### config.mk
export PLATFORM = ihp-sg13g2
export DESIGN_NAME = resp_data_serializer
export DESIGN_NICKNAME = d
export VERILOG_FILES = /design/src/rtl/resp_data_serializer_pkg.sv /design/src/rtl/resp_data_serializer.sv
export SDC_FILE = /design/constraint.sdc
export NUM_CORES = 1
export LEC_CHECK = 0
export ABC_CLOCK_PERIOD_IN_PS = 1300
export BUFFER_PORTS_ARGS = -buffer_cell sg13g2_buf_2
export CORE_MARGIN = 22
export CORE_UTILIZATION = 40
export DETAILED_ROUTE_END_ITERATION = 16
export PLACE_DENSITY_LB_ADDON = 0.05
export SLEW_MARGIN = 40
export SYNTH_ARGS = -nofsm -noshare
export SYNTH_HDL_FRONTEND = slang
export SYNTH_SLANG_ARGS = --single-unit
### constraint.sdc
create_clock -name sysClk -period 1.3 [get_ports sysClk]
set_input_delay 0.26 -clock sysClk [delete_from_list [all_inputs] [get_ports sysClk]]
set_output_delay 0.26 -clock sysClk [all_outputs]
set_load 0.01 [all_outputs]
### src/rtl/resp_data_serializer_pkg.sv
// Shared definitions for the SPI response path: frame sizing, FSM states and
// the instruction codes also decoded by the command buffer.
package resp_data_serializer_pkg;

  localparam int unsigned RESP_N_DATA_BYTES = 8;
  localparam int unsigned RESP_FRAME_LEN    = RESP_N_DATA_BYTES + 2;

  typedef enum logic {
    IDLE = 1'b0,
    SEND = 1'b1
  } resp_state_e;

  localparam logic [7:0] INSTR_00 = 8'h00;
  localparam logic [7:0] INSTR_01 = 8'h01;
  localparam logic [7:0] INSTR_02 = 8'h02;
  localparam logic [7:0] INSTR_03 = 8'h03;
  localparam logic [7:0] INSTR_04 = 8'h04;
  localparam logic [7:0] INSTR_05 = 8'h05;
  localparam logic [7:0] INSTR_06 = 8'h06;
  localparam logic [7:0] INSTR_07 = 8'h07;
  localparam logic [7:0] INSTR_08 = 8'h08;
  localparam logic [7:0] INSTR_09 = 8'h09;
  localparam logic [7:0] INSTR_0A = 8'h0A;
  localparam logic [7:0] INSTR_0B = 8'h0B;
  localparam logic [7:0] INSTR_MAX = INSTR_0B;

endpackage

### src/rtl/resp_data_serializer.sv
// Frames {instr, payload MSB-first, XOR checksum} and offers it one byte at a
// time to the SPI TX path with a valid/ack handshake.
module resp_data_serializer
  import resp_data_serializer_pkg::*;
#(
  parameter int unsigned N_DATA_BYTES = RESP_N_DATA_BYTES
) (
  input  logic                      sysClk,
  input  logic                      rst,
  input  logic                      load,
  input  logic [7:0]                resp_instr,
  input  logic [8*N_DATA_BYTES-1:0] resp_data,
  input  logic                      abort,
  output logic [7:0]                byte_out,
  output logic                      byte_valid,
  input  logic                      byte_ack,
  output logic                      busy,
  output logic                      done
);

  localparam int unsigned IDX_W  = $clog2(N_DATA_BYTES + 2);
  localparam int unsigned DATA_W = 8 * N_DATA_BYTES;
  localparam logic [IDX_W-1:0] IDX_CHK  = IDX_W'(N_DATA_BYTES);
  localparam logic [IDX_W-1:0] IDX_LAST = IDX_W'(N_DATA_BYTES + 1);

  resp_state_e       state_q, state_d;
  logic [DATA_W-1:0] shift_q, shift_d;
  logic [7:0]        byte_q,  byte_d;
  logic [7:0]        chk_q,   chk_d;
  logic [IDX_W-1:0]  idx_q,   idx_d;
  logic              done_q,  done_d;

  always_comb begin
    state_d = state_q;
    shift_d = shift_q;
    byte_d  = byte_q;
    chk_d   = chk_q;
    idx_d   = idx_q;
    done_d  = 1'b0;
    if (abort) begin
      state_d = IDLE;
      byte_d  = '0;
      chk_d   = '0;
      idx_d   = '0;
    end else begin
      case (state_q)
        IDLE: begin
          if (load) begin
            state_d = SEND;
            shift_d = resp_data;
            byte_d  = resp_instr;
            chk_d   = '0;
            idx_d   = '0;
          end
        end
        SEND: begin
          if (byte_ack) begin
            if (idx_q == IDX_LAST) begin
              state_d = IDLE;
              done_d  = 1'b1;
              chk_d   = '0;
              idx_d   = '0;
            end else begin
              // Accumulate the byte just accepted; the checksum slot sends the running XOR.
              chk_d = chk_q ^ byte_q;
              idx_d = idx_q + 1'b1;
              if (idx_q == IDX_CHK) begin
                byte_d = chk_q ^ byte_q;
              end else begin
                byte_d  = shift_q[DATA_W-1 -: 8];
                shift_d = shift_q << 8;
              end
            end
          end
        end
        default: state_d = IDLE;
      endcase
    end
  end

  always_ff @(posedge sysClk) begin
    if (rst) begin
      state_q <= IDLE;
      shift_q <= '0;
      byte_q  <= '0;
      chk_q   <= '0;
      idx_q   <= '0;
      done_q  <= 1'b0;
    end else begin
      state_q <= state_d;
      shift_q <= shift_d;
      byte_q  <= byte_d;
      chk_q   <= chk_d;
      idx_q   <= idx_d;
      done_q  <= done_d;
    end
  end

  assign byte_out   = byte_q;
  assign byte_valid = (state_q == SEND);
  assign busy       = (state_q == SEND);
  assign done       = done_q;

endmodule
== Word-level counts from Yosys, hierarchy flattened ==
Cells that the tools add are included.
Storage, ports and cells
  flip-flop bits (word level): 86
  input port bits: 77
  output and inout port bits: 11
  logic and storage cells: 45
Operators by class
  add/sub/neg operators: 1
  eq/ne operators: 6
  multiplexer cells: 23
  bitwise logic cells: 4
  reductions and logical operators: 5
Operators by type and width (count)
  two-way mux 64 bit: 4
  case mux 64 bit (2 select lines): 1
  two-way mux 8 bit: 7
  case mux 8 bit (2 select lines): 2
  two-way mux 4 bit: 3
  equality test 4 bit, second input constant: 2
  inequality test 2 bit, second input constant: 4
  case mux 4 bit (2 select lines): 1
  XOR 8 bit: 1
  AND reduction 5 bit: 1
  adder 4 x 1 -> 4 bit, second input constant: 1
  two-way mux 1 bit: 4
  OR reduction 4 bit: 1
  inverter 1 bit: 3
  AND reduction 3 bit: 1
  case mux 1 bit (2 select lines): 1
  AND reduction 2 bit: 1
  OR reduction 2 bit: 1

== Logic depth before layout (Yosys ltp) ==
Gate-level depths: netlist of the first run.
  depth after elaboration: 5
  gate-level depth with buffers: 7
  mapped depth without buffers: 4

== Worst setup path before layout of the first run ==
Ideal clock, no wire load.
  kind: input -> register
  start: input byte_ack
  end: register shift_q[10]
  library setup time: 0.138 ns
  arrival: 0.919 ns
  data required time: 1.162 ns
  setup slack: 0.243 ns
  stages on the path: 6
  buffers on the path: 2
  path through: nand2_2 > a21o_1 > a21o_1 > buf_4 > buf_8 > a221oi_1
On the way
  cells in the longest elaborated chain, start to end: 2
Ends and longest elaborated chain
  from (decl): line resp_data_serializer.sv:16  | input logic byte_ack,
  inequality test 2 bit (no line)
  AND reduction 5 bit (no line)
  to (signal assigned): line resp_data_serializer.sv:91  | shift_q <= shift_d;
  to (decl): line resp_data_serializer.sv:27  | logic [DATA_W-1:0] shift_q, shift_d;
Every way passes these cells.
A chain may end at the register's enable or synchronous reset.

== Worst setup path in the final report of the first run ==
  start: register state_q (netlist: busy)
  end: register shift_q[27]
On the way
  cells in the longest elaborated chain, start to end: 3
  elaborated cells between the ends (all ways): 7
  classes of those cells: eq/ne (4); mux (1); bitwise (1); reduce/logical (1)
Ends and longest elaborated chain
  from (decl): line resp_data_serializer.sv:26  | resp_state_e state_q, state_d;
  from (signal assigned): line resp_data_serializer.sv:90  | state_q <= state_d;
  inverter 1 bit
  inequality test 2 bit (no line)
  AND reduction 5 bit (no line)
Parallel ways exist; a longest one is shown, timed or not.

==> results.yml, run 1 <==
outcome:
  outcome: "finished with violations"
  violations: "max-fanout violations"
sta:
  fin_tns_setup_ns: 0
  final.period_utilization_pct: 91.7
  grt_setup_unrepaired: "false"
  fin_worst_skew_ns: 0.00955
  worstMarginPinSlew_ns: 0.228
  timing.final.setup_violations: 0
  fin_crit_ns: 1.19
  hold_viol: 0
  drv_slew: 0
  drv_fanout: 1
  timing.fmax_mhz: 839
  max_slew_margin_pct: 90.9
floorplan:
  floorplan.initialDensity_pct: 41.0
  core-area_mm2: 0.0210
  design.portCount: 88
  taps: 0
  die_h_um: 191
  std_cell_rows: 38
  design.die.area_mm2: 0.0364
  chipWidth_um: 191
setup_path:
  crit_family: "buffers and inverters"
  crit_arrival_ns: 1.34
  critical_path_class: "flop to flop"
  critical_path.startpoint_type: "flop"
  critical_path_cell_list: "buf_2, buf_1, buf_1, nor2_1, a21oi_1, nor2_1, a221oi_1"
  crit_buf_inv: 3
  worstPathMaxFanout: 8
  cp_slowest_cell: "sg13g2_dfrbpq_1"
  timing.critical_path.slowest_cell_delay_ns: 0.22
  worst_endpoint_required_time_ns: 1.45
  worst_setup_path_end_kind: "flop"
power:
  switching_power_mw: 1.23
  max-vdd-ir-drop_uv: 9250
  p_int_mw: 5.88
  clkPwrFrac_pct: 38.1
  share_seq_of_total_power_pct: 53.5
  p_leak_nw: 672
  netSwitchingFraction_pct: 17.3
  power.density_cell_area_mw_per_mm2: 646
  power_frac_comb_pct: 8.3
synthesis:
  syn-mean-instance-area_um2: 15.5
  ys.warnings.count: 1
  synth.yosys.seq_area_share_pct: 48.9
  distinct_cells_synth: 27
  syn_area_mm2: 0.00862
  synth_cells: 556
  flops_latches_synth: 86
routing:
  final_antenna_net_count: 0
  routedWlPerCell_um: 23.6
  drt_pre_antenna_iters: 4
  drt_first_iter_violations: 192
  num_vias: 4245
  drt-vias-per-instance: 5.41
  wirelength_um: 18500
  route.detailed.drc: 0
final_layout:
  antenna_cells: 0
  final_standard_cell_count_with_taps_included_and_fillers_excluded: 784
  nets: 853
  flow.area_growth_from_synthesis_pct: 27.7
  fill_cells: 1270
  post_route_design_area_mm2: 0.0110
  drive_above_1_share_pct: 16.1
grt:
  grt.overflow.total: 0
  grt_pass1_vias: 4632
  grt_pass1_wl_um: 29500
  metal2_usage_pct: 18.2
  grt_antenna_before_repair: 0
  grt-busiest-layer: "Metal2"
  grt_start_max_net_pins: 17
  grt.metal3_usage_pct: 10.8
  gr-usage-all-layers_pct: 7.04
  metal4_usage_pct: 0
cts:
  worstSkewPairLatency_ns: 0.30
  clock-root-buffer: "sg13g2_buf_8"
  clk_transition_reported_paths_ns: 0.03
  htree_num_levels: 4
  tritoncts.num_buffers: 17
  cts_tree: "built"
  cts_max_path_buffers: 2
  clkSinkCount: 86
  post-cts-setup-buffers: 0
placed_design:
  placedInstanceArea_mm2: 0.0102
  detailed_place_hpwl_um: 14900
  placed_cells: 757
  io_buffers: 87
  gp_congestion: 0.534
job:
  maxCapViolations: 0
worst_hold_path:
  worstHoldPathType: "input port to flop"
-- path summary, 6_finish.rpt --
path / from / endpoint / slack, ns / cells past startpoint
min reg2reg: shift_q[3] / shift_q[3] / 0.30 / 2
max: busy / shift_q[27] / 0.11 / 7
max reg2reg: busy / shift_q[27] / 0.11 / 7
min: resp_data[7] / shift_q[7] / 0.13 / 3
-- power groups by stage --
| stage | Sequential, mW | Combinational [mW] | Clock (mW) |
|---|---|---|---|
| floorplan | 3.83 | 0.377 | 0 |
| global placement | 3.84 | 0.584 | 0 |
| detailed placement | 3.84 | 0.594 | 0 |
| CTS | 3.81 | 0.597 | 2.76 |
| global route | 3.82 | 0.674 | 2.88 |
| finish | 3.81 | 0.593 | 2.71 |
-- cells in the mapped netlist (all sizes together) --
master | count | area share, %
nor2 | 121 | 10
a221oi | 64 | 11
and2 | 4 | 0.42
o21ai | 11 | 1.2
buf | 51 | 5.6
xor2 | 8 | 1.3
nand2 | 18 | 1.6
nand2b | 9 | 0.95
nor2b | 2 | 0.21
dfrbpq | 86 | 49
a21o | 11 | 1.6
inv | 66 | 4.2
nand4 | 1 | 0.13
a22oi | 10 | 1.3
mux2 | 10 | 2.1
a21oi | 54 | 5.7
nand3 | 17 | 1.8
nor3 | 2 | 0.21
tiehi | 1 | 0.084
xnor2 | 9 | 1.5
or2 | 1 | 0.11
-- placed cells by master (no fill, tap or decap), types with 2 or more instances in the layout --
cell | synthesis | final
sg13g2_nor3_1 | 2 | 2
sg13g2_nand2_1 | 17 | 17
sg13g2_nand2b_1 | 9 | 9
sg13g2_a21o_1 | 11 | 11
sg13g2_tiehi | 1 | 86
sg13g2_a21oi_1 | 53 | 53
sg13g2_xor2_1 | 8 | 8
sg13g2_o21ai_1 | 11 | 11
sg13g2_nand3_1 | 17 | 17
sg13g2_a22oi_1 | 10 | 10
sg13g2_nor2_1 | 118 | 118
sg13g2_buf_16 | 0 | 16
sg13g2_a221oi_1 | 64 | 64
sg13g2_xnor2_1 | 9 | 9
sg13g2_buf_1 | 26 | 63
sg13g2_dfrbpq_1 | 86 | 86
sg13g2_buf_8 | 4 | 2
sg13g2_buf_4 | 2 | 7
sg13g2_mux2_1 | 10 | 10
sg13g2_buf_2 | 19 | 96
sg13g2_inv_1 | 66 | 76
sg13g2_nor2b_1 | 2 | 2
sg13g2_nor2_2 | 3 | 3
sg13g2_and2_1 | 4 | 4
-- routing by layer --
metal	routed length, um	share of wire [%]	vias up
Metal4	269	1.5	0
Metal2	10300	56	1858
Metal5	0	0	-
Metal3	7950	43	53
Metal1	-	-	2334
-- cell families (layout without fill, tap and decap cells) --
kind of cell	Yosys count	after routing	synth area share (%)
and+or+nand+nor	175	175	15.7
buffers and inverters	117	260	9.79
DFF	86	86	48.9
AOI/OAI and AO/OA	150	150	20.6
muxes	10	10	2.11
xor gates and xnor gates	17	17	2.86
other	1	86	0.0842
-- flip-flops by register name (all words and copies together), names as in the netlist --
register  flops
busy          1
byte_out      8
chk_q         8
done          1
idx_q         4
shift_q      64
-- worst reg2reg max path, stage delays in order (launching register included) --
cell and delay [ns]:
sg13g2_dfrbpq_1 0.22, sg13g2_buf_2 0.17, sg13g2_buf_1 0.16, sg13g2_buf_1 0.17
sg13g2_nor2_1 0.08, sg13g2_a21oi_1 0.07, sg13g2_nor2_1 0.05, sg13g2_a221oi_1 0.13
-- cell type report --
class	instances	area (um2)	area share (%)
tie	86	624	5.67
inverter	66	359	3.26
multi-input combinational	352	3550	32.3
clock inverter	10	54.4	0.495
sequential	86	4210	38.3
timing repair buffer	167	1450	13.2
clock buffer	17	749	6.81
-- what timing repair did --
item,CTS,global route
hold buffers,0,0
resized for setup,0,2
setup endpoints to repair,0,8
endpoints found under the hold margin,0,0
-- through the flow --
step	total power [mW]	util, %	setup slack (ns)	hold slack [ns]
after floorplan	4.21	-	0.243	0.278
after global placement	4.42	48.5	0.101	0.293
after detailed placement	4.43	48.5	0.0526	0.298
after CTS	7.17	52.3	0.0592	0.114
after global routing	7.37	52.3	0.00378	0.120
final	7.11	52.3	0.108	0.127
Power figures use the tool's default switching activity.
==> run 2: changes to the inputs <==
--- a/config.mk
+++ b/config.mk
@@ -6,10 +6,10 @@
 export NUM_CORES = 1
 export LEC_CHECK = 0
 export ABC_CLOCK_PERIOD_IN_PS = 1300
-export BUFFER_PORTS_ARGS = -buffer_cell sg13g2_buf_2
 export CORE_MARGIN = 22
 export CORE_UTILIZATION = 40
 export DETAILED_ROUTE_END_ITERATION = 16
+export DONT_BUFFER_PORTS = 1
 export PLACE_DENSITY_LB_ADDON = 0.05
 export SLEW_MARGIN = 40
 export SYNTH_ARGS = -nofsm -noshare
==> constraint.sdc (replaced) <==
create_clock -name sysClk -period 1.3 [get_ports sysClk]
set_input_delay 0.13 -clock sysClk [delete_from_list [all_inputs] [get_ports sysClk]]
set_output_delay 0.13 -clock sysClk [all_outputs]
set_load 0.01 [all_outputs]
==> results.yml, run 2 (synthesis results as in run 1) <==
power:
  max-vdd-ir-drop_uv: 4810
  p_int_mw: 5.83
  power.density_cell_area_mw_per_mm2: 683
  p_leak_nw: 712
  switching_power_mw: 1.22
  share_seq_of_total_power_pct: 54.1
  power_frac_comb_pct: 7.0
  clkPwrFrac_pct: 38.9
  netSwitchingFraction_pct: 17.3
routing:
  route.detailed.drc: 0
  drt_first_iter_violations: 212
  final_antenna_net_count: 0
  dr_wl_metal3_um: 8090
  routedWlPerCell_um: 26.5
  num_vias: 3978
  drt_pre_antenna_iters: 4
  wirelength_um: 18400
  drt-vias-per-instance: 5.73
  wl_metal2_um: 10000
  wl_metal4_um: 244
setup_path:
  worstPathMaxFanout: 8
  critical_path.startpoint_type: "flop"
  worst_endpoint_required_time_ns: 1.48
  reg2reg_depth: 5
  timing.critical_path.slowest_cell_delay_ns: 0.38
  crit_buf_inv: 2
  critical_path_cell_list: "nand2b_2, buf_1, a21oi_2, o21ai_1, dlygate4sd3_1"
  rrSetupSlack_ns: 0.06
  crit_cells: 5
  critical_path_class: "flop to flop"
  crit_family: "buffers and inverters"
  crit_arrival_ns: 1.42
  worst_setup_path_end_kind: "flop"
  cp_slowest_cell: "sg13g2_dlygate4sd3_1"
sta:
  grt_setup_unrepaired: "true"
  drv_slew: 0
  timing.fmax_mhz: 805
  drv_fanout: 1
  timing.final.setup_violations: 0
  hold_viol: 3
  max_slew_margin_pct: 87.0
  fin_worst_skew_ns: 0.00789
  whs_ns: -0.00494
  final.period_utilization_pct: 95.6
  fin_tns_setup_ns: 0
  worstMarginPinSlew_ns: 0.326
  fin_crit_ns: 1.24
cts:
  cts_tree: "built"
  clock-root-buffer: "sg13g2_buf_8"
  htree_num_levels: 4
  worstSkewPairLatency_ns: 0.30
  clk_transition_reported_paths_ns: 0.03
  clkSinkCount: 86
  post-cts-setup-buffers: 0
  cts_max_path_buffers: 2
  tritoncts.num_buffers: 17
floorplan:
  std_cell_rows: 38
  core-area_mm2: 0.0210
  floorplan.initialDensity_pct: 41.0
  die_h_um: 191
  design.die.area_mm2: 0.0364
  chipWidth_um: 191
  design.portCount: 88
  taps: 0
final_layout:
  drive_above_1_share_pct: 5.76
  ff_latch_area_mm2: 0.00421
  nets: 763
  mostFrequentLayoutCell: "sg13g2_nor2_1"
  antenna_cells: 0
  multi_input_comb_area_mm2: 0.00356
  final_standard_cell_count_with_taps_included_and_fillers_excluded: 694
  max_flop_register: "shift_q"
  number_of_flip_flops_in_the_largest_register: 64
  most-common-layout-cells: "sg13g2_nor2_1 (118), sg13g2_dfrbpq_1 (86), sg13g2_tiehi (86)"
  fill_cells: 1277
  flow.area_growth_from_synthesis_pct: 19.7
placed_design:
  placed_cells: 642
  detailed_place_hpwl_um: 13700
  io_buffers: 0
  gp_congestion: 0.546
grt:
  grt_pass1_wl_um: 28400
  grt_antenna_before_repair: 0
  gr-usage-all-layers_pct: 6.96
  grt.overflow.total: 0
  grt_pass1_vias: 4276
  grt_start_max_net_pins: 58
worst_hold_path:
  holdPathStages: 2
  worstHoldPathType: "input port to flop"
outcome:
  violations: "negative hold slack, max-fanout violations"
  outcome: "finished with violations"
job:
  maxCapViolations: 0
[run 2: changes by cell type in the layout (fill, tap and decap cells not counted), sizes merged]
cell / before / now
buf: 184 / 79
dlygate4sd3: 0 / 15
[run 2: power groups by stage]
stage / registers, mW / clock network [mW] / logic (mW)
CTS: 3.81 / 2.79 / 0.493
floorplan: 3.83 / 0 / 0.377
detailed placement: 3.85 / 0 / 0.441
global placement: 3.84 / 0 / 0.436
finish: 3.81 / 2.74 / 0.496
global route: 3.82 / 2.89 / 0.565
[run 2: per-layer routing]
| metal | global-route usage, % | up-vias | share of wire [%] |
|---|---|---|---|
| Metal1 | - | 2150 | - |
| Metal4 | 0 | 0 | 1.3 |
| Metal2 | 17.3 | 1777 | 55 |
| Metal5 | 0 | - | 0 |
| Metal3 | 11.2 | 51 | 44 |
[run 2: final timing paths]
path,start,to
setup reg to reg,busy,shift_q[0]
hold reg to reg,shift_q[2],shift_q[2]
setup / recovery,busy,shift_q[0]
hold / removal,abort,shift_q[12]
[run 2: stage by stage]
step	worst slack [ns]	instance area [um2]	power, mW	util [%]
2_1_floorplan	0.248	9230	4.21	-
3_3_place_gp	0.123	9180	4.28	43.6
3_5_place_dp	0.0766	9180	4.29	43.6
4_1_cts	0.00836	10200	7.10	48.6
5_1_grt	-0.0236	10300	7.28	49.1
6_report	0.0572	10300	7.05	49.1
[run 2: cell type report]
| class | count | share of cell area [%] |
|---|---|---|
| inverters | 66 | 3.48 |
| clock buffers | 17 | 7.26 |
| flip-flops and latches | 86 | 40.8 |
| clock inverters | 10 | 0.528 |
| tie cells | 86 | 6.05 |
| repair buffers | 77 | 7.32 |
| multi-input cells | 352 | 34.5 |
[run 2: timing repair]
item | in CTS | in global routing
hold buffers | 15 | 0
setup endpoints to repair | 0 | 15
gates resized for setup | 0 | 7
hold endpoints to repair | 66 | 0
